The PDK used here is ASAP7 with modified .lib files: the timing, capacitance and power values were changed, while the .lef, .gds and wire RC files are unchanged. All results below are for the modified .lib, and differ from what the original PDK gives.

===== src/rtl/pipe_pkg.sv =====
// Shared load-path definitions: access-size encodings, the load result record and a
// misalignment helper used by the extract stage.
package pipe_pkg;

    localparam logic [1:0] SZ_BYTE  = 2'b00;
    localparam logic [1:0] SZ_HALF  = 2'b01;
    localparam logic [1:0] SZ_WORD  = 2'b10;
    localparam logic [1:0] SZ_DWORD = 2'b11;

    // The record is sized for the widest legal configuration; narrower instances zero-pad.
    localparam int unsigned LD_DATA_MAX = 64;
    localparam int unsigned LD_TAG_MAX  = 16;

    typedef struct packed {
        logic [LD_DATA_MAX-1:0] data;
        logic [LD_TAG_MAX-1:0]  tag;
        logic                   err;
    } ld_res_t;

    // Dword is only legal on a 64-bit datapath, and only at offset 0.
    function automatic logic ld_misaligned(input logic [1:0] size, input logic [2:0] off,
                                           input logic is_64);
        logic bad;
        case (size)
            SZ_BYTE: bad = 1'b0;
            SZ_HALF: bad = off[0];
            SZ_WORD: bad = |off[1:0];
            default: bad = !is_64 || (off != 3'd0);
        endcase
        return bad;
    endfunction

endpackage


===== src/rtl/load_extract.sv =====
// Combinational lane select, sign/zero extension and alignment check for one load beat.
module load_extract
    import pipe_pkg::*;
#(
    parameter int unsigned DATA_W = 32,
    parameter int unsigned TAG_W  = 5
) (
    input  logic [DATA_W-1:0]         data_i,
    input  logic [$clog2(DATA_W/8)-1:0] off_i,
    input  logic [1:0]                size_i,
    input  logic                      signed_i,
    input  logic [TAG_W-1:0]          tag_i,
    output ld_res_t                   res_o
);

    logic [DATA_W-1:0] field;
    logic [DATA_W-1:0] ext;
    logic              err;

    assign field = data_i >> {off_i, 3'b000};

    // Size casts of a $signed operand replicate its MSB, which gives the sign extension.
    always_comb begin
        ext = '0;
        unique case (size_i)
            SZ_BYTE: ext = signed_i ? DATA_W'($signed(field[7:0]))  : DATA_W'(field[7:0]);
            SZ_HALF: ext = signed_i ? DATA_W'($signed(field[15:0])) : DATA_W'(field[15:0]);
            SZ_WORD: ext = signed_i ? DATA_W'($signed(field[31:0])) : DATA_W'(field[31:0]);
            default: ext = field;
        endcase
    end

    assign err = ld_misaligned(size_i, 3'(off_i), DATA_W == 64);

    assign res_o = '{
        data: err ? '0 : LD_DATA_MAX'(ext),
        tag:  LD_TAG_MAX'(tag_i),
        err:  err
    };

endmodule


===== src/rtl/load_align_extend.sv =====
// MEM->WB load-data stage: aligned/extended load result registered behind a
// valid/ready handshake with a one-entry skid register so back-pressure never drops data.
module load_align_extend
    import pipe_pkg::*;
#(
    parameter int unsigned DATA_W = 32,
    parameter int unsigned TAG_W  = 5
) (
    input  logic                        clk,
    input  logic                        reset,
    input  logic                        flush,
    input  logic                        in_valid,
    output logic                        in_ready,
    input  logic [DATA_W-1:0]           in_data,
    input  logic [$clog2(DATA_W/8)-1:0] in_off,
    input  logic [1:0]                  in_size,
    input  logic                        in_signed,
    input  logic [TAG_W-1:0]            in_tag,
    output logic                        out_valid,
    input  logic                        out_ready,
    output logic [DATA_W-1:0]           out_data,
    output logic [TAG_W-1:0]            out_tag,
    output logic                        out_err
);

    ld_res_t ext_res;
    ld_res_t main_q, main_d;
    ld_res_t skid_q, skid_d;
    logic    out_valid_q, out_valid_d;
    logic    skid_valid_q, skid_valid_d;
    logic    accept;

    load_extract #(
        .DATA_W (DATA_W),
        .TAG_W  (TAG_W)
    ) u_extract (
        .data_i   (in_data),
        .off_i    (in_off),
        .size_i   (in_size),
        .signed_i (in_signed),
        .tag_i    (in_tag),
        .res_o    (ext_res)
    );

    assign in_ready = !skid_valid_q;
    assign accept   = in_valid && !skid_valid_q;

    // A full skid implies a full main register, so draining it takes priority over input.
    always_comb begin
        main_d       = main_q;
        skid_d       = skid_q;
        out_valid_d  = out_valid_q;
        skid_valid_d = skid_valid_q;
        if (flush) begin
            out_valid_d  = 1'b0;
            skid_valid_d = 1'b0;
        end else if (skid_valid_q) begin
            if (out_ready) begin
                main_d       = skid_q;
                out_valid_d  = 1'b1;
                skid_valid_d = 1'b0;
            end
        end else if (accept) begin
            if (!out_valid_q || out_ready) begin
                main_d      = ext_res;
                out_valid_d = 1'b1;
            end else begin
                skid_d       = ext_res;
                skid_valid_d = 1'b1;
            end
        end else if (out_ready) begin
            out_valid_d = 1'b0;
        end
    end

    always_ff @(posedge clk or posedge reset) begin
        if (reset) begin
            main_q       <= '0;
            skid_q       <= '0;
            out_valid_q  <= 1'b0;
            skid_valid_q <= 1'b0;
        end else begin
            main_q       <= main_d;
            skid_q       <= skid_d;
            out_valid_q  <= out_valid_d;
            skid_valid_q <= skid_valid_d;
        end
    end

    assign out_valid = out_valid_q;
    assign out_data  = main_q.data[DATA_W-1:0];
    assign out_tag   = main_q.tag[TAG_W-1:0];
    assign out_err   = main_q.err;

    // Padding bits of the record above DATA_W/TAG_W are always zero.
    logic unused_pad;
    assign unused_pad = ^{main_q.data, main_q.tag};

endmodule


===== config.mk =====
export PLATFORM = asap7
export DESIGN_NAME = load_align_extend
export DESIGN_NICKNAME = d
export VERILOG_FILES = /design/src/rtl/pipe_pkg.sv /design/src/rtl/load_extract.sv /design/src/rtl/load_align_extend.sv
export SDC_FILE = /design/constraint.sdc
export NUM_CORES = 1
export LEC_CHECK = 0
export BUFFER_PORTS_ARGS = -buffer_cell BUFx2_ASAP7_75t_R
export CORE_MARGIN = 2
export CORE_UTILIZATION = 30
export CORNER = TC
export CTS_CLUSTER_DIAMETER = 10
export DETAILED_ROUTE_END_ITERATION = 10
export SYNTH_ARGS = -nofsm -noshare
export SYNTH_HDL_FRONTEND = slang
export SYNTH_SLANG_ARGS = --single-unit
export TC_NLDM_LIB_FILES = /design/modified/asap7sc7p5t_AO_RVT_TT_nldm_211120.lib /design/modified/asap7sc7p5t_INVBUF_RVT_TT_nldm_220122.lib /design/modified/asap7sc7p5t_OA_RVT_TT_nldm_211120.lib /design/modified/asap7sc7p5t_SIMPLE_RVT_TT_nldm_211120.lib /design/modified/asap7sc7p5t_SEQ_RVT_TT_nldm_220123.lib

===== constraint.sdc =====
# times in ps, capacitances in fF
create_clock -name clk -period 920 [get_ports clk]
set_input_delay 92 -clock clk [delete_from_list [all_inputs] [get_ports clk]]
set_output_delay 92 -clock clk [all_outputs]
set_load 1 [all_outputs]

===== asap7_excerpts/config.mk =====
# From asap7/config.mk (excerpt)
# The design's config.mk overrides what is set with ?=.
export DONT_USE_CELLS          = *x1p*_ASAP7* *xp*_ASAP7*
export DONT_USE_CELLS          += SDF* ICG*
export PLACE_DENSITY ?= 0.60
export MIN_ROUTING_LAYER       ?= M2
export MIN_CLK_ROUTING_LAYER   ?= M4
export MAX_ROUTING_LAYER       ?= M7

===== asap7_excerpts/tech.lef =====
# From asap7/lef/asap7_tech_1x_201209.lef (excerpt)
LAYER M1
  TYPE ROUTING ;
  DIRECTION VERTICAL ;
  PITCH 0.036 ;
  WIDTH 0.018 ;
END M1
LAYER M2
  TYPE ROUTING ;
  DIRECTION HORIZONTAL ;
  WIDTH 0.018 ;
  PITCH 0.045 0.036 ;
END M2
LAYER M3
  TYPE ROUTING ;
  DIRECTION VERTICAL ;
  PITCH 0.036 ;
  WIDTH 0.018 ;
END M3
LAYER M4
  TYPE ROUTING ;
  DIRECTION HORIZONTAL ;
  PITCH 0.048 ;
  WIDTH 0.024 ;
END M4
LAYER M5
  TYPE ROUTING ;
  DIRECTION VERTICAL ;
  PITCH 0.048 ;
  WIDTH 0.024 ;
END M5
LAYER M6
  TYPE ROUTING ;
  DIRECTION HORIZONTAL ;
  PITCH 0.064 ;
  WIDTH 0.032 ;
END M6
LAYER M7
  TYPE ROUTING ;
  DIRECTION VERTICAL ;
  PITCH 0.064 ;
  WIDTH 0.032 ;
  TYPE ROUTING ;
  DIRECTION VERTICAL ;
END M7
# From asap7/lef/asap7sc7p5t_28_R_1x_220121a.lef (excerpt)
SITE asap7sc7p5t
  CLASS CORE ;
  SIZE 0.054 BY 0.270 ;
END asap7sc7p5t

===== asap7_excerpts/setRC.tcl =====
# From asap7/setRC.tcl (excerpt)
# kohm/um and fF/um, for estimates until the routed wires are extracted.
set_layer_rc -layer M2 -resistance 4.62311E-02 -capacitance 1.84542E-01
set_layer_rc -layer M3 -resistance 3.63251E-02 -capacitance 1.53955E-01
set_layer_rc -layer M4 -resistance 2.03083E-02 -capacitance 1.89434E-01
set_layer_rc -layer M5 -resistance 1.93005E-02 -capacitance 1.71593E-01
set_layer_rc -layer M6 -resistance 1.18619E-02 -capacitance 1.76146E-01
set_layer_rc -layer M7 -resistance 1.25311E-02 -capacitance 1.47030E-01
set_wire_rc -signal -resistance 3.23151E-02 -capacitance 1.73323E-01
set_wire_rc -clock -resistance 5.13971E-02 -capacitance 1.44549E-01

===== asap7_excerpts/modified/cells.lib =====
/* modified .lib (not the original values) */
/* An excerpt, not the whole library; the values are the modified ones that the flow read. Cells:
   for some kinds of gate, the type with the most total area after synthesis of run 1. It also
   covers part of the worst setup path after layout of run 1. Some of that path's arcs have their
   delay table, with only the index points near the path's slews and loads. Further tables are
   examples, with their first few index points only. All files have the units and conditions of the
   first. Everything else is left out. */
/* /design/modified/asap7sc7p5t_AO_RVT_TT_nldm_211120.lib (modified) */
library (asap7sc7p5t_AO_RVT_TT_nldm_211120) {
  delay_model : table_lookup;
  capacitive_load_unit (1,ff);
  leakage_power_unit : "1pW";
  time_unit : "1ps";
  voltage_unit : "1V";
  input_threshold_pct_fall : 50;
  input_threshold_pct_rise : 50;
  nom_voltage : 0.7;
  output_threshold_pct_fall : 50;
  output_threshold_pct_rise : 50;
  slew_lower_threshold_pct_fall : 10;
  slew_lower_threshold_pct_rise : 10;
  slew_upper_threshold_pct_fall : 90;
  slew_upper_threshold_pct_rise : 90;
  lu_table_template (delay_template_7x7_x1) {
    variable_1 : input_net_transition;
    variable_2 : total_output_net_capacitance;
  }
  cell (AO21x1_ASAP7_75t_R) {
    area : 0.08748;
    leakage_power () {
      value : 88.5731;
    }
    pin (Y) {
      direction : output;
      function : "(A1 * A2) + (B)";
      timing () {
        related_pin : "A1";
        timing_sense : positive_unate;
        timing_type : combinational;
        cell_rise (delay_template_7x7_x1) {
          index_1 ("5, 10");
          index_2 ("0.72, 1.44, 2.88");
          values ( \
            "16.9968, 20.3328, 26.3947", \
            "18.1262, 21.4606, 27.5169" \
          );
        }
      }
    }
    pin (A1) {
      direction : input;
      capacitance : 0.489302;
      rise_capacitance : 0.489302;
      fall_capacitance : 0.481782;
    }
    pin (A2) {
      direction : input;
      capacitance : 0.501618;
      rise_capacitance : 0.501618;
      fall_capacitance : 0.501257;
    }
    pin (B) {
      direction : input;
      capacitance : 0.502249;
      rise_capacitance : 0.496769;
      fall_capacitance : 0.502249;
    }
  }
}
/* /design/modified/asap7sc7p5t_INVBUF_RVT_TT_nldm_220122.lib (modified) */
library (asap7sc7p5t_INVBUF_RVT_TT_nldm_211120) {
  lu_table_template (delay_template_7x7_x1) {
    variable_1 : input_net_transition;
    variable_2 : total_output_net_capacitance;
  }
  power_lut_template (power_template_7x7_x1) {
    variable_1 : input_transition_time;
    variable_2 : total_output_net_capacitance;
  }
  cell (BUFx2_ASAP7_75t_R) {
    area : 0.0729;
    leakage_power () {
      value : 96.8625;
    }
    pin (Y) {
      direction : output;
      function : "A";
      timing () {
        related_pin : "A";
        timing_sense : positive_unate;
        timing_type : combinational;
        cell_rise (delay_template_7x7_x1) {
          index_1 ("5, 10, 20");
          index_2 ("1.44, 2.88");
          values ( \
            "18.6816, 22.3392", \
            "20.6426, 24.2234", \
            "24.2064, 27.8114" \
          );
        }
      }
      internal_power () {
        related_pin : "A";
        rise_power (power_template_7x7_x1) {
          index_1 ("5, 10");
          index_2 ("1.44, 2.88");
          values ( \
            "0.112965, 0.118368", \
            "0.110596, 0.11555" \
          );
        }
      }
    }
    pin (A) {
      direction : input;
      capacitance : 0.368653;
      rise_capacitance : 0.368653;
      fall_capacitance : 0.368619;
    }
  }
  cell (INVx1_ASAP7_75t_R) {
    area : 0.04374;
    leakage_power () {
      value : 51.1588;
    }
    pin (Y) {
      direction : output;
      function : "!A";
      timing () {
        related_pin : "A";
        timing_sense : negative_unate;
        timing_type : combinational;
        cell_fall (delay_template_7x7_x1) {
          index_1 ("160, 320");
          index_2 ("0.72, 1.44, 2.88");
          values ( \
            "23.6444, 32.8008, 46.5838", \
            "30.0378, 42.5238, 61.5144" \
          );
        }
      }
      internal_power () {
        related_pin : "A";
        rise_power (power_template_7x7_x1) {
          index_1 ("5, 10, 20");
          index_2 ("0.72, 1.44, 2.88");
          values ( \
            "0.0984766, 0.101053, 0.102794", \
            "0.094152, 0.0965828, 0.0973272", \
            "0.0926356, 0.0941722, 0.0972267" \
          );
        }
      }
    }
    pin (A) {
      direction : input;
      capacitance : 0.43395;
      rise_capacitance : 0.43395;
      fall_capacitance : 0.433753;
    }
  }
  cell (INVx2_ASAP7_75t_R) {
    area : 0.05832;
    pin (Y) {
      direction : output;
      function : "!A";
      timing () {
        related_pin : "A";
        timing_sense : negative_unate;
        timing_type : combinational;
        cell_fall (delay_template_7x7_x1) {
          index_1 ("160, 320");
          index_2 ("11.52, 23.04, 46.08");
          values ( \
            "65.9266, 96.2955, 140.997", \
            "88.7727, 130.333, 191.61" \
          );
        }
      }
    }
    pin (A) {
      direction : input;
      capacitance : 0.834967;
      rise_capacitance : 0.834967;
      fall_capacitance : 0.834127;
    }
  }
}
/* /design/modified/asap7sc7p5t_OA_RVT_TT_nldm_211120.lib (modified) */
library (asap7sc7p5t_OA_RVT_TT_nldm_211120) {
  lu_table_template (delay_template_7x7_x1) {
    variable_1 : input_net_transition;
    variable_2 : total_output_net_capacitance;
  }
  cell (OA211x2_ASAP7_75t_R) {
    area : 0.11664;
    leakage_power () {
      value : 179.044;
    }
    pin (Y) {
      direction : output;
      function : "(A1 * B * C) + (A2 * B * C)";
    }
    pin (A1) {
      direction : input;
      capacitance : 0.400235;
      rise_capacitance : 0.396161;
      fall_capacitance : 0.400235;
    }
    pin (A2) {
      direction : input;
      capacitance : 0.423865;
      rise_capacitance : 0.423654;
      fall_capacitance : 0.423865;
    }
    pin (B) {
      direction : input;
      capacitance : 0.322926;
      rise_capacitance : 0.322926;
      fall_capacitance : 0.31779;
    }
    pin (C) {
      direction : input;
      capacitance : 0.331652;
      rise_capacitance : 0.331652;
      fall_capacitance : 0.324602;
    }
  }
  cell (OAI21x1_ASAP7_75t_R) {
    area : 0.11664;
    pin (Y) {
      direction : output;
      function : "(!A1 * !A2) + (!B)";
      timing () {
        related_pin : "A1";
        timing_sense : negative_unate;
        timing_type : combinational;
        cell_rise (delay_template_7x7_x1) {
          index_1 ("20, 40");
          index_2 ("0.72, 1.44, 2.88");
          values ( \
            "20.3935, 24.5113, 32.2786", \
            "26.5106, 31.9457, 41.1971" \
          );
        }
      }
    }
    pin (A1) {
      direction : input;
      capacitance : 0.912168;
      rise_capacitance : 0.912168;
      fall_capacitance : 0.899581;
    }
    pin (A2) {
      direction : input;
      capacitance : 0.781048;
      rise_capacitance : 0.781048;
      fall_capacitance : 0.780986;
    }
    pin (B) {
      direction : input;
      capacitance : 1.02557;
      rise_capacitance : 1.02381;
      fall_capacitance : 1.02557;
    }
  }
}
/* /design/modified/asap7sc7p5t_SIMPLE_RVT_TT_nldm_211120.lib (modified) */
library (asap7sc7p5t_SIMPLE_RVT_TT_nldm_211120) {
  lu_table_template (delay_template_7x7_x1) {
    variable_1 : input_net_transition;
    variable_2 : total_output_net_capacitance;
  }
  cell (AND2x2_ASAP7_75t_R) {
    area : 0.08748;
    leakage_power () {
      value : 116.833;
    }
    pin (Y) {
      direction : output;
      function : "(A * B)";
      timing () {
        related_pin : "A";
        timing_sense : positive_unate;
        timing_type : combinational;
        cell_rise (delay_template_7x7_x1) {
          index_1 ("5, 10, 20");
          index_2 ("1.44, 2.88");
          values ( \
            "28.6475, 33.9301", \
            "30.4333, 35.6999", \
            "33.8367, 39.0943" \
          );
        }
      }
    }
    pin (A) {
      direction : input;
      capacitance : 0.367328;
      rise_capacitance : 0.367328;
      fall_capacitance : 0.357278;
    }
    pin (B) {
      direction : input;
      capacitance : 0.400005;
      rise_capacitance : 0.399779;
      fall_capacitance : 0.400005;
    }
  }
  cell (NAND2x1_ASAP7_75t_R) {
    area : 0.08748;
    leakage_power () {
      value : 111.307;
    }
    pin (Y) {
      direction : output;
      function : "(!A) + (!B)";
      timing () {
        related_pin : "A";
        timing_sense : negative_unate;
        timing_type : combinational;
        cell_rise (delay_template_7x7_x1) {
          index_1 ("5, 10");
          index_2 ("0.72, 1.44");
          values ( \
            "13.9053, 17.8773", \
            "16.2039, 20.3064" \
          );
        }
      }
    }
    pin (A) {
      direction : input;
      capacitance : 0.742637;
      rise_capacitance : 0.742637;
      fall_capacitance : 0.715478;
    }
    pin (B) {
      direction : input;
      capacitance : 0.742748;
      rise_capacitance : 0.741632;
      fall_capacitance : 0.742748;
    }
  }
  cell (NOR2x1_ASAP7_75t_R) {
    area : 0.08748;
    leakage_power () {
      value : 68.9328;
    }
    pin (Y) {
      direction : output;
      function : "(!A * !B)";
    }
    pin (A) {
      direction : input;
      capacitance : 0.941278;
      rise_capacitance : 0.905918;
      fall_capacitance : 0.941278;
    }
    pin (B) {
      direction : input;
      capacitance : 0.956149;
      rise_capacitance : 0.956149;
      fall_capacitance : 0.953827;
    }
  }
  cell (NOR3x1_ASAP7_75t_R) {
    area : 0.16038;
    pin (Y) {
      direction : output;
      function : "(!A * !B * !C)";
      timing () {
        related_pin : "A";
        timing_sense : negative_unate;
        timing_type : combinational;
        cell_rise (delay_template_7x7_x1) {
          index_1 ("160, 320");
          index_2 ("2.88, 5.76, 11.52, 23.04");
          values ( \
            "61.7106, 89.782, 132.859, 199.921", \
            "77.2869, 114.594, 171.662, 257.938" \
          );
        }
      }
    }
    pin (A) {
      direction : input;
      capacitance : 1.23689;
      rise_capacitance : 1.23689;
      fall_capacitance : 1.23399;
    }
    pin (B) {
      direction : input;
      capacitance : 1.20152;
      rise_capacitance : 1.15335;
      fall_capacitance : 1.20152;
    }
    pin (C) {
      direction : input;
      capacitance : 1.16109;
      rise_capacitance : 1.10784;
      fall_capacitance : 1.16109;
    }
  }
  cell (OR4x1_ASAP7_75t_R) {
    area : 0.10206;
    leakage_power () {
      value : 58.6258;
    }
    pin (Y) {
      direction : output;
      function : "(A) + (B) + (C) + (D)";
      timing () {
        related_pin : "A";
        timing_sense : positive_unate;
        timing_type : combinational;
        cell_rise (delay_template_7x7_x1) {
          index_1 ("5, 10, 20");
          index_2 ("0.72, 1.44");
          values ( \
            "14.9811, 18.384", \
            "16.8625, 20.2493", \
            "20.098, 23.4868" \
          );
        }
      }
    }
    pin (A) {
      direction : input;
      capacitance : 0.393476;
      rise_capacitance : 0.393476;
      fall_capacitance : 0.391049;
    }
    pin (B) {
      direction : input;
      capacitance : 0.364224;
      rise_capacitance : 0.357109;
      fall_capacitance : 0.364224;
    }
    pin (C) {
      direction : input;
      capacitance : 0.361533;
      rise_capacitance : 0.354439;
      fall_capacitance : 0.361533;
    }
    pin (D) {
      direction : input;
      capacitance : 0.374373;
      rise_capacitance : 0.366163;
      fall_capacitance : 0.374373;
    }
  }
  cell (TIEHIx1_ASAP7_75t_R) {
    area : 0.04374;
    leakage_power () {
      value : 0.666393;
    }
    pin (H) {
      direction : output;
      function : "1";
    }
  }
}
/* /design/modified/asap7sc7p5t_SEQ_RVT_TT_nldm_220123.lib (modified) */
library (asap7sc7p5t_SEQ_RVT_TT_nldm_220123) {
  lu_table_template (delay_template_7x7) {
    variable_1 : input_net_transition;
    variable_2 : total_output_net_capacitance;
  }
  power_lut_template (passive_power_template_7x1) {
    variable_1 : input_transition_time;
  }
  cell (DFFASRHQNx1_ASAP7_75t_R) {
    area : 0.37908;
    leakage_power () {
      value : 248.157;
    }
    pin (QN) {
      direction : output;
      function : "IQN";
      timing () {
        related_pin : "CLK";
        timing_sense : non_unate;
        timing_type : rising_edge;
        cell_rise (delay_template_7x7) {
          index_1 ("10, 20, 40");
          index_2 ("11.52, 23.04");
          values ( \
            "136.652, 196.456", \
            "141.045, 200.646", \
            "148.265, 208.07" \
          );
        }
      }
    }
    pin (CLK) {
      direction : input;
      capacitance : 0.36569;
      rise_capacitance : 0.36569;
      fall_capacitance : 0.364266;
      internal_power () {
        when : "(!D * !RESETN * !SETN * !QN)";
        rise_power (passive_power_template_7x1) {
          index_1 ("5, 10");
          values ( \
            "0.141517, 0.139977" \
          );
        }
      }
    }
    pin (D) {
      direction : input;
      capacitance : 0.443726;
      rise_capacitance : 0.443726;
      fall_capacitance : 0.441416;
    }
    pin (RESETN) {
      direction : input;
      capacitance : 0.584434;
      rise_capacitance : 0.584434;
      fall_capacitance : 0.582486;
    }
    pin (SETN) {
      direction : input;
      capacitance : 0.852766;
      rise_capacitance : 0.85102;
      fall_capacitance : 0.852766;
    }
    ff (IQN,IQNN) {
      clear : "!SETN";
      clocked_on : "CLK";
      next_state : "!D";
      preset : "!RESETN";
    }
  }
}

Results with the modified .lib:
; Word level (Yosys, flattened, before mapping)
; Cells that the tools add are included.
[classes]
n_reduce_logical = 12
n_mux = 20
n_bitwise = 3
n_eq_ne = 5
shifts = 1
[op_table]
columns = op, n
row1 = 49-bit 2-to-1 mux, 4
row2 = 32-bit 2-to-1 mux, 3
row3 = 32-bit one-hot mux with 2 select lines, 1
row4 = 32-bit by 5-bit right shift with 32-bit output, 1
row5 = 1-bit 2-to-1 mux, 11
row6 = 4-bit AND reduction, 2
row7 = "4-bit by 3-bit inequality test with 1-bit output, second input constant", 1
row8 = 2-bit nonzero test, 2
row9 = "3-bit inequality test, second input constant", 1
row10 = 1-bit NOT, 3
row11 = 1-bit one-hot mux with 3 select lines, 1
row12 = 3-bit AND reduction, 1
row13 = 3-bit nonzero test, 1
row14 = "2-bit by 1-bit == test with 1-bit output, second input constant", 1
row15 = "2-bit == test, second input constant", 1
row16 = 1-bit logical NOT, 2
row17 = 2-bit logical NOT, 1
row18 = "2-bit inequality test, second input constant", 1
row19 = 2-bit OR reduction, 1
row20 = 1-bit logical AND, 1
row21 = 1-bit logical OR, 1
[word_totals]
out_inout_bits = 40
reg_bits = 78
wordCells = 49

; Logic depth before layout (Yosys ltp)
; Gate-level depths: netlist of run 1.
[depth]
word_depth = 7
ltp_mapped = 9

; Cells and area by module
; A second synthesis of run 1 with hierarchy kept.
[hier_totals]
hier_cells = 593
hier_area_um2 = 75.029
[by_module_without_submodules]
columns = mod, cells_per_inst, instances, seq_area_each_um2, area_each_um2
row1 = load_align_extend, 384, 1, 29.568, 56.323
row2 = load_extract, 209, 1, 0.000, 18.706

; Worst setup path before layout of run 1
; OpenSTA, ideal clock, no wires.
[synth_path]
path_type = input to register
start = input port in_size[1]
end = register main_q (netlist bit out_data[7])
path_buffers = 3
setup_slack_ps = 591.0
arrival_ps = 297.7
path_stages = 8
path_cell_list = BUFx6f -> OA21x2 -> OA22x2 -> BUFx6f -> BUFx4f -> OR3x1 -> OA21x2 -> AOI21x1
[synth_between]
elab_chain_len = 6
[synth_lines]
columns = element, line_no
row1 = "start, declared", load_align_extend.sv:16  ; input logic [1:0] in_size,
row2 = 2-bit == test (tied with other cells), pipe_pkg.sv:24  ; case (size)
row3 = 1-bit one-hot mux with 3 select lines or 32-bit one-hot mux with 2 select lines (tied branches), "pipe_pkg.sv:24, load_extract.sv:25"
row4 = 32-bit 2-to-1 mux (*), load_extract.sv:36  ; data: err ? '0 : LD_DATA_MAX'(ext),
row5 = 49-bit 2-to-1 mux (*), load_align_extend.sv:64  ; if (!out_valid_q || out_ready) begin
row6 = 49-bit 2-to-1 mux (*), load_align_extend.sv:63  ; end else if (accept) begin
row7 = 49-bit 2-to-1 mux (*), load_align_extend.sv:57  ; end else if (skid_valid_q) begin
row8 = "end signal, assigned", load_align_extend.sv:83  ; main_q <= main_d;
row9 = "end, declared", load_align_extend.sv:27  ; ld_res_t main_q, main_d;
; Every way passes the cells marked *; elsewhere a longest branch is shown, timed or not. The select of a mux whose other input is x is not followed.
; A chain may end at the register's enable or synchronous reset.

; Worst setup path after layout of run 1
[layout_path]
start = register skid_valid_q
end = register main_q (netlist bit out_data[15])
[layout_between]
elab_chain_len = 4
[layout_lines]
columns = element, line_no
row1 = "start, declared", load_align_extend.sv:30  ; logic skid_valid_q, skid_valid_d;
row2 = "start signal, assigned", load_align_extend.sv:86  ; skid_valid_q <= skid_valid_d;
row3 = 1-bit logical NOT, load_align_extend.sv:46  ; assign accept = in_valid && !skid_valid_q;
row4 = 1-bit logical AND, load_align_extend.sv:46
row5 = 2-bit nonzero test (no line), n/a
row6 = 4-bit AND reduction (no line), n/a
; Parallel ways exist; a longest one is shown, timed or not.

; Use of the excerpt's cells after synthesis of run 1
[synth_cell_usage]
columns = cell_type, n, total_area_um2
row1 = DFFASRHQNx1, 78, 29.568
row2 = INVx1, 89, 3.893
row3 = BUFx2, 53, 3.864
row4 = NAND2x1, 36, 3.149
row5 = AO21x1, 31, 2.712
row6 = OA211x2, 23, 2.683
row7 = AND2x2, 30, 2.624
row8 = OR4x1, 23, 2.347
row9 = OAI21x1, 17, 1.983
row10 = NOR2x1, 4, 0.350
row11 = NOR3x1, 2, 0.321
row12 = TIEHIx1, 1, 0.044
row13 = other types (21), 142, 16.577
row14 = total, 529, 70.115

; Cell delays on the worst setup path of the routed design of run 1
; Extracted parasitics: loads include the wires, and delays are computed at the effective capacitance, not at the whole load.
[layout_launch]
path_type = register to register
launch_clk_at_ps = 65.7
[layout_path_arcs]
columns = cell_type, arc, edges, input_wire_delay_ps, input_transition_ps, fanout, load_cap_fF, cell_delay_ps
row1 = DFFASRHQNx1, CLK -> QN, rise -> rise, 0.0, 22.9, 23, 16.13, 164.9
row2 = INVx2, A -> Y, rise -> fall, 2.2, 204.4, 50, 35.58, 122.2
row3 = NOR3x1, A -> Y, fall -> rise, 12.9, 193.9, 13, 9.07, 120.7
row4 = INVx1, A -> Y, rise -> fall, 2.2, 175.9, 1, 0.96, 27.4
row5 = OAI21x1, A1 -> Y, fall -> rise, 0.1, 35.8, 1, 0.61, 24.4
[layout_path_end]
arrival_ps = 542.6
t_required_ps = 962.1
setup_slack_ps = 419.5

Results with the modified .lib:
==> results of run 1 <==
-- path summary, 6_finish.rpt --
check | start | to | slack, ps | depth (start not counted)
worst min-delay path | reset | out_tag[1] | 42 | 3
max in group asynchronous | reset | skid_q[38] | 828 | 3
min in group clk | flush | out_valid | 42 | 2
worst max register to register | skid_valid_q | out_data[15] | 420 | 4
worst min register to register | out_data[2] | out_data[2] | 70 | 1
worst max-delay path | skid_valid_q | out_data[15] | 420 | 4
-- stage by stage --
stage	instance area, µm²	std cells
final	79.8	759
after detailed placement	78.2	743
after CTS	79.8	759
after floorplan	73.5	606
after global routing	79.8	759
after global placement	78.2	743
-- cells in the final DEF, fill, tap and decap left out, drive strengths merged, types with 2 or more instances in the layout --
cell type and n:
BUF 102, INV 93, DFFASRHQN 78, TIEHI 78
NAND2 39, AO21 31, AND2 30, OR4 23
OA211 23, AO22 23, OR3 22, OAI21 17
AND3 17, OA21 16, AOI21 13, AO221 13
AO32 11, NOR2 5, AOI211 3, OR2 3
NOR3 2
-- synth_stat cells --
cell type / instances
AND2x2: 30
AND3x1: 17
AND5x1: 1
AO21x1: 31
AO221x1: 13
AO22x1: 13
AO22x2: 10
AO32x1: 11
AOI211x1: 3
AOI21x1: 13
AOI221x1: 1
BUFx12f: 1
BUFx2: 53
BUFx3: 3
BUFx4f: 4
BUFx6f: 4
DFFASRHQNx1: 78
INVx1: 89
NAND2x1: 36
NAND2x2: 3
NOR2x1: 4
NOR2x2: 1
NOR3x1: 2
OA211x2: 23
OA21x2: 16
OA22x2: 1
OAI21x1: 17
OAI22x1: 1
OR2x2: 3
OR3x1: 22
OR4x1: 23
OR5x1: 1
TIEHIx1: 1
-- worst max-delay path: cells and delay by family, from the launching register on --
kind,cells,cell delay (ps)
flops,1,165
buf+inv,2,150
simple gates,1,121
compound gates,1,24
-- metal layers --
layer	global-route usage	vias to the layer above	part of all wire
M1	-	1930	-
M2	0.134	2911	0.42
M3	0.103	283	0.45
M4	0.0209	62	0.086
M5	0.0216	2	0.048
M6	0	0	0
M7	0	-	0
-- area by class of cell --
type                            instances  area (µm²)
Clock buffer                           12        1.27
Clock inverter                          4       0.292
Fill cell                            1221         150
Inverter                               89        3.92
Multi-Input combinational cell        296        31.2
Sequential cell                        78        29.6
Tap cell                              112        3.27
Tie cell                               78        3.41
Timing Repair Buffer                   90        6.85
-- flip-flops by register name, indices dropped and copies added, names as in the netlist --
name,flops
out_tag,5
out_err,1
out_valid,1
skid_valid_q,1
skid_q,38
out_data,32
-- power groups by stage --
stage / logic (mW) / registers [mW] / clock network, mW
after floorplan: 0.0409 / 0.0578 / 0
after global placement: 0.0531 / 0.0586 / 0
after detailed placement: 0.0534 / 0.0588 / 0
after CTS: 0.0536 / 0.0577 / 0.0469
after global routing: 0.0575 / 0.0585 / 0.0497
final: 0.0527 / 0.0576 / 0.0455
-- cells by family after synthesis --
family | Yosys count
AOI/OAI and AO/OA | 153
buffers and inverters | 154
DFF | 78
other | 1
and+or+nand+nor | 143
==> metrics.yaml, run 1 <==
fin_hold_ws_ps: 42.2
drc: 0
power.density_nw_per_um2: 1950
fin_crit_sh: 0.544
grt_overflow: 0
first_pass_iters: 4
combPwrFrac: 0.338
postCtsResizedCells: 0
dieArea_um2: 372
worst-path-max-fanout: 50
p_total_mw: 0.156
cts_hold_buf: 0
synth_comb_area_leader: "compound AO/OA/AOI/OAI gates"
clock_latency_ps: 66
status: "finished clean"
ys_ff_latch: 78
slew_violations: 0
yosys-top-cells-area: "DFFASRHQNx1, INVx1, BUFx2"
area_growth_pct: 13.7
die_w_um: 19.3
clock_path_buffers: 2
cts_buffers: 9
tns_ps: 0
grt_pass1_wl_mm: 2.63
wl_per_cell_um: 2.29
worstSetupPathType: "reg2reg"
switching_share: 0.428
syn_avg_cell_area_um2: 0.133
required_ps: 962
start_util: 0.305
finalWirelength_mm: 1.74
vias_per_cell: 6.84
worst_slack_ps: 420
internal-power_mw: 0.0891
path_clk_slew_ps: 23
preCtsSetupSlack_ps: 412
synth_compound_area_frac: 0.255
wl_m4_um: 150
synth_cell_type_count: 33
cts_tree: "done"
hold_violations: 0
die_h_um: 19.3
synthAdderAreaFrac: 0
fin_crit_ps: 500
wl_m3_um: 777
tightest_slew_ps: 220
num_rows: 56
final_util: 0.346
rsz0062_at_grt: "false"
arrival_ps: 543
h-tree-depth: 3
vias: 5188
p_leak_nw: 45.5
m2_length_um: 728
yosysWarnings: 1
crit_path_max_incr_delay_ps: 165
crit_path_end_kind: "register"
crit_path_cell_trace: "INVx2 > NOR3x1 > INVx1 > OAI21x1"
post-dp-hpwl_mm: 1.25
synthXorXnorAreaFrac: 0
initialDrtViolationCount: 95
grt_max_degree: 79
synth.largest_area_cell: "DFFASRHQNx1"
peakVddDrop_v: 0.000528
ys_seq_area_frac: 0.422
port_buffers: 86
start_kind: "register"
finalSetupViolations: 0
switching_power_mw: 0.0666
fin_skew_ps: 3.28
hp-class: "in2async"
syn_inst: 529
final_layout_size_suffix_gt1_frac: 0.301
nets: 689
netlist_area_um2: 70.1
synth_top_area_share: 0.422
max_cap_viol_count: 0
cts_setup_buffers: 0
synth_simple_gate_area_frac: 0.189
antenna_left: 0
first_global_vias: 4627
crit_path_top_delay_cell: "DFFASRHQNx1"
fmax_ghz: 2.00
io-pin-count: 87
grtUsageTotal: 0.0568
cts_sinks: 78
clock_power_share: 0.292
num_antenna_cells: 0
slew_headroom: 0.313
cts_root_buf: "BUFx4"
coreArea_um2: 230
gp_congestion: 0.575
power_frac_seq: 0.370
Note: power is estimated with default switching activity, not from simulation.
==> run 2, diff against run 1 <==
--- a/config.mk
+++ b/config.mk
@@ -5,6 +5,7 @@
 export SDC_FILE = /design/constraint.sdc
 export NUM_CORES = 1
 export LEC_CHECK = 0
+export ABC_AREA = 1
 export BUFFER_PORTS_ARGS = -buffer_cell BUFx2_ASAP7_75t_R
 export CORE_MARGIN = 2
 export CORE_UTILIZATION = 30
==> constraint.sdc (replaced) <==
# times in ps, capacitances in fF
create_clock -name clk -period 470 [get_ports clk]
set_input_delay 47 -clock clk [delete_from_list [all_inputs] [get_ports clk]]
set_output_delay 47 -clock clk [all_outputs]
set_load 1 [all_outputs]
Results with the modified .lib:
==> metrics.yaml, run 2 <==
final_cell_mix: "INVx1, BUFx2, DFFASRHQNx1, TIEHIx1, AO21x1"
syn_inst: 599  # +13%
regMostFlops: "skid_q"
nets: 797  # +16%
start_util: 0.304  # -0.000405
cts_tree: "done"
hold_violations: 0  # unchanged
worstSetupPathType: "reg2reg"
tns_ps: 0  # unchanged
cts_hold_buf: 5  # +5
p_leak_nw: 51.4  # +13%
synth.largest_area_cell: "DFFASRHQNx1"
cts_setup_buffers: 0  # unchanged
worst-path-max-fanout: 24  # -52%
preCtsSetupSlack_ps: 110  # -302 ps
grtUsageTotal: 0.0530  # -0.00375
grt_util_m2: 0.127  # -0.00673
gp_congestion: 0.551  # -4.2%
synth_common_cells: "INVx1, DFFASRHQNx1, AO21x1"
yosys-top-cells-area: "DFFASRHQNx1, AO21x1, NOR2x1"
cts_root_buf: "BUFx4"
wl_per_cell_um: 2.03  # -11%
first_global_vias: 4920  # +6.3%
crit_family: "buffers and inverters"
grt_overflow: 0  # unchanged
num_rows: 59  # +5.4%
ys_ff_latch: 78  # unchanged
clock_power_share: 0.290  # -0.002
area_growth_pct: 15.9
synthArstFlopShare: 1.00  # unchanged
vias_per_cell: 6.10  # -11%
ys.flop_type: "DFFASRHQNx1"
crit_path_end_kind: "register"
tightest_slew_ps: 181  # -38.4 ps
ff2ff_path_depth: 8  # +4
use_m4: 0.0211  # +0.000222
slew_violations: 0  # unchanged
synth_cell_type_count: 30  # -9.1%
die_h_um: 20.1  # +4.2%
max_cap_viol_count: 0  # unchanged
first_pass_iters: 3  # -1
power.density_nw_per_um2: 4270  # +120%
final_layout_size_suffix_gt1_frac: 0.270  # -0.0312
switching_share: 0.440  # +0.0124
combPwrFrac: 0.360  # +0.022
busiest_layer: "M2"
h-tree-depth: 3  # unchanged
antenna_left: 0  # unchanged
grt_max_degree: 79  # unchanged
io-pin-count: 87  # unchanged
r2r-end: "out_data[7]"
post-dp-hpwl_mm: 1.32  # +5.7%
final_common_cell: "INVx1"
switching_power_mw: 0.169  # +150%
instances_no_fill: 873  # +15%
finalSetupViolations: 0  # unchanged
synth_top_area_share: 0.381  # -0.0412
crit_top_cell: "BUFx6f"
hp-class: "in2async"
arrival_ps: 405  # -138 ps
worst-path-buf-inv: 4  # +2
grt_pass1_wl_mm: 2.74  # +4.2%
postCtsResizedCells: 0  # unchanged
initialDrtViolationCount: 126  # +33%
ys_seq_area_frac: 0.381  # -0.0412
die_w_um: 20.1  # +4.2%
required_ps: 516  # -447 ps
netlist_area_um2: 77.7  # +11%
yosysWarnings: 1  # unchanged
drc: 0  # unchanged
worstReg2RegStart: "skid_valid_q"
crit_path_cell_trace: "BUFx6f > AOI21x1 > INVx1 > NAND2x2 > INVx2 > BUFx6f > OA21x2 > AO22x1"
clock_latency_ps: 68  # +2 ps
num_antenna_cells: 0  # unchanged
clock_path_buffers: 2  # unchanged
status: "finished clean"
fin_crit_ps: 359  # -141 ps
power_frac_seq: 0.350  # -0.020
slew_headroom: 0.433  # +0.120
cts_sinks: 78  # unchanged
gr-usage-m3: 0.0962  # -0.00683
cts_buffers: 9  # unchanged
finalWirelength_mm: 1.77  # +1.9%
start_kind: "register"
fin_skew_ps: 4.18  # +0.898 ps
vias: 5326  # +2.7%
reg2reg_slack_ps: 111  # -309 ps
fmax_ghz: 2.78  # +39%
peakVddDrop_v: 0.00101  # +90%
coreArea_um2: 255  # +11%
path_clk_slew_ps: 24  # about the same
crit_path_top_delay_cell: "DFFASRHQNx1"
crit_path_max_incr_delay_ps: 96  # -68 ps
rsz0062_at_grt: "false"
dp_cells: 851  # +15%
worst_slack_ps: 111  # -309 ps
dieArea_um2: 404  # +8.5%
port_buffers: 86  # unchanged
largest_reg_flops: 38  # unchanged
internal-power_mw: 0.215  # +140%
synth_most_common_cell: "INVx1"
syn_avg_cell_area_um2: 0.130  # -2.1%
fin_crit_sh: 0.764  # +0.220
## run 2: cell families (layout without fill, tap and decap cells)
group           Yosys count  count (layout)  share of synthesized area
compound gates          217             217                      0.318
buf+inv                 168             247                      0.143
flops                    78              78                      0.381
other cells               1              78                   0.000563
simple gates            135             135                      0.158
## run 2: worst min-delay path, cell delays in order
cell and delay (ps):
BUFx2 16, BUFx2 19, INVx2 6, BUFx6f 37
## run 2: layout make-up
| type | count | area [µm²] |
|---|---|---|
| timing repair buffer | 105 | 8.60 |
| clock buffer | 14 | 1.91 |
| clock inverter | 2 | 0.408 |
| tap | 118 | 3.44 |
| tie | 78 | 3.41 |
| multi-input combinational | 352 | 37.0 |
| sequential | 78 | 29.6 |
| inverter | 126 | 5.73 |
| fill | 1374 | 165 |
## run 2: how the worst max path moves through the flow
stage | startpoint | to | slack (ps) | depth (start not counted)
finish | skid_valid_q | out_data[7] | 111 | 8
global route | skid_valid_q | out_data[7] | 98 | 8
CTS | skid_valid_q | out_data[7] | 111 | 8
detailed placement | skid_valid_q | out_data[12] | 110 | 8
global placement | skid_valid_q | out_data[8] | 114 | 8
floorplan | skid_valid_q | out_data[27] | 165 | 8
## run 2: power by group through the flow
stage | logic (mW) | registers, mW | clock network (mW)
floorplan | 0.110 | 0.133 | 0
global placement | 0.139 | 0.137 | 0
detailed placement | 0.140 | 0.137 | 0
CTS | 0.141 | 0.135 | 0.114
global route | 0.151 | 0.138 | 0.121
finish | 0.139 | 0.135 | 0.112
## run 2: layer usage
layer | wire (µm) | part of all wire | vias up
M6 | 0 | 0 | 0
M4 | 149 | 0.084 | 53
M5 | 57 | 0.032 | 0
M7 | 0 | 0 | -
M1 | - | - | 2124
M2 | 774 | 0.44 | 2907
M3 | 790 | 0.45 | 242
## run 2: through the flow
stage	power (mW)	hold WS, ps	utilization	instance area [µm²]
2_1_floorplan	0.244	51.7	-	81.1
3_3_place_gp	0.276	70.3	0.342	87.3
3_5_place_dp	0.277	70.2	0.342	87.3
4_1_cts	0.390	2.69	0.352	90.0
5_1_grt	0.409	8.29	0.352	90.0
6_report	0.385	12.8	0.352	90.0
==> run 3, diff against run 2 <==
==> constraint.sdc (replaced) <==
# times in ps, capacitances in fF
create_clock -name clk -period 320 [get_ports clk]
set_input_delay 32 -clock clk [delete_from_list [all_inputs] [get_ports clk]]
set_output_delay 32 -clock clk [all_outputs]
set_load 1 [all_outputs]
Results with the modified .lib:
==> metrics.yaml, run 3 (same netlist as run 2, synthesis figures left out) <==
clock_latency_ps: 67  # about the same
path_clk_slew_ps: 27  # +4 ps
cts_tree: "done"
final_common_cell: "INVx1"
drc: 0  # unchanged
use_m4: 0.0197  # -0.00143
cts_setup_buffers: 0  # unchanged
clock_power_share: 0.276  # -0.014
switching_share: 0.461  # +0.0208
crit_path_top_delay_cell: "DFFASRHQNx1"
gr-usage-m3: 0.0984  # +0.00210
arrival_ps: 350  # -55 ps
slew_violations: 0  # unchanged
grtUsageTotal: 0.0535  # +0.000506
slew_headroom: 0.669  # +0.236
worstSetupPathType: "reg2reg"
power.density_nw_per_um2: 6070  # +42%
final_cell_mix: "INVx1, BUFx2, DFFASRHQNx1, TIEHIx1, AO21x1"
crit_top_cell: "BUFx6f"
grt_overflow: 0  # unchanged
post-dp-hpwl_mm: 1.38  # +4.8%
reg2reg_slack_ps: 16  # -95 ps
hp-class: "in2async"
area_growth_pct: 19.4
postCtsResizedCells: 0  # unchanged
h-tree-depth: 3  # unchanged
first_global_vias: 5047  # +2.6%
initialDrtViolationCount: 95  # -25%
fin_crit_ps: 304  # -54.8 ps
worst-path-buf-inv: 5  # +1
largest_reg_flops: 38  # unchanged
rsz0062_at_grt: "false"
antenna_left: 0  # unchanged
required_ps: 366  # -150 ps
combPwrFrac: 0.372  # +0.012
coreArea_um2: 255  # unchanged
max_cap_viol_count: 0  # unchanged
cts_sinks: 78  # unchanged
hold_violations: 0  # unchanged
first_pass_iters: 4  # +1
cts_root_buf: "BUFx4"
grt_max_degree: 53  # -33%
crit_path_cell_trace: "BUFx6f > INVx4 > OR5x1 > BUFx6f > NOR2x2 > BUFx6f > AOI22x1 > INVx1"
tns_ps: 0  # unchanged
peakVddDrop_v: 0.00163  # +62%
start_kind: "register"
power_frac_seq: 0.352  # +0.002
port_buffers: 86  # unchanged
worst-path-max-fanout: 19  # -21%
crit_path_end_kind: "register"
busiest_layer: "M2"
tightest_slew_ps: 106  # -75.4 ps
die_w_um: 20.1  # unchanged
wl_per_cell_um: 2.00  # -1.6%
crit_path_max_incr_delay_ps: 77  # -19 ps
m2_length_um: 771  # -0.39%
regMostFlops: "skid_q"
wl_m3_um: 812  # +2.8%
p_leak_nw: 54.4  # +5.8%
fin_crit_sh: 0.951  # +0.187
num_rows: 59  # unchanged
fmax_ghz: 3.29  # +18%
status: "finished clean"
vias: 5477  # +2.8%
worst_slack_ps: 15.6  # -95.2 ps
num_antenna_cells: 0  # unchanged
dieArea_um2: 404  # unchanged
grt_pass1_wl_mm: 2.78  # +1.6%
vias_per_cell: 6.13  # +0.42%
fin_skew_ps: 4.66  # +0.480 ps
finalSetupViolations: 0  # unchanged
gp_congestion: 0.558  # +1.3%
final_layout_size_suffix_gt1_frac: 0.290  # +0.0197
clock_path_buffers: 2  # unchanged
finalWirelength_mm: 1.79  # +0.73%
preCtsSetupSlack_ps: 29.7  # -80.3 ps
start_util: 0.304  # unchanged
die_h_um: 20.1  # unchanged
wl_m4_um: 144  # -3.4%
cts_buffers: 9  # unchanged
nets: 818  # +2.6%
cts_hold_buf: 14  # +9
grt_util_m2: 0.128  # +0.000533
crit_family: "buffers and inverters"
switching_power_mw: 0.259  # +53%
internal-power_mw: 0.303  # +41%
io-pin-count: 87  # unchanged
run 3: cell types whose count changed in the layout (fill, tap and decap cells not counted), sizes merged:
cell / change
BUF: +17
INV: +2
CKINVDC: +2
run 3: final timing paths:
path | from | endpoint | depth (start not counted)
worst min register to register | skid_q[0] | skid_q[0] | 1
worst max-delay path | skid_valid_q | skid_q[28] | 8
max in group asynchronous | reset | skid_q[23] | 5
worst max register to register | skid_valid_q | skid_q[28] | 8
worst min-delay path | reset | out_data[16] | 4
min in group clk | in_tag[3] | out_tag[3] | 4
run 3: layer usage:
metal | vias up | share of wire
M6 | 0 | 0
M4 | 56 | 0.081
M5 | 0 | 0.032
M3 | 217 | 0.45
M1 | 2166 | -
M2 | 3038 | 0.43
M7 | - | 0
run 3: tightest hold or removal path, delay by kind of cell:
kind | cells | cell delay, ps
buffers and inverters | 4 | 90
run 3: cell type report:
class / instances / area [µm²]
Fill cell: 1329 / 163
Timing Repair Buffer: 126 / 11.1
Inverter: 126 / 5.73
Multi-Input combinational cell: 352 / 37.0
Clock buffer: 10 / 1.24
Clock inverter: 6 / 1.30
Sequential cell: 78 / 29.6
Tap cell: 118 / 3.44
Tie cell: 78 / 3.41
run 3: per-stage QoR:
| stage | instance area, µm² | cells | util | hold WS [ps] | total power, mW |
|---|---|---|---|---|---|
| 2_1_floorplan | 81.1 | 676 | - | 36.7 | 0.358 |
| 3_3_place_gp | 89.2 | 864 | 0.349 | 50.3 | 0.410 |
| 3_5_place_dp | 89.2 | 864 | 0.349 | 49.9 | 0.412 |
| 4_1_cts | 92.7 | 894 | 0.363 | 7.20 | 0.571 |
| 5_1_grt | 92.7 | 894 | 0.363 | 6.42 | 0.598 |
| 6_report | 92.7 | 894 | 0.363 | 7.30 | 0.563 |
run 3: power by group through the flow:
stage	combinational, mW	sequential, mW	clock, mW
after detailed placement	0.211	0.201	0
final	0.210	0.198	0.155
after floorplan	0.162	0.196	0
after global placement	0.209	0.202	0
after CTS	0.214	0.198	0.159
after global routing	0.228	0.201	0.168
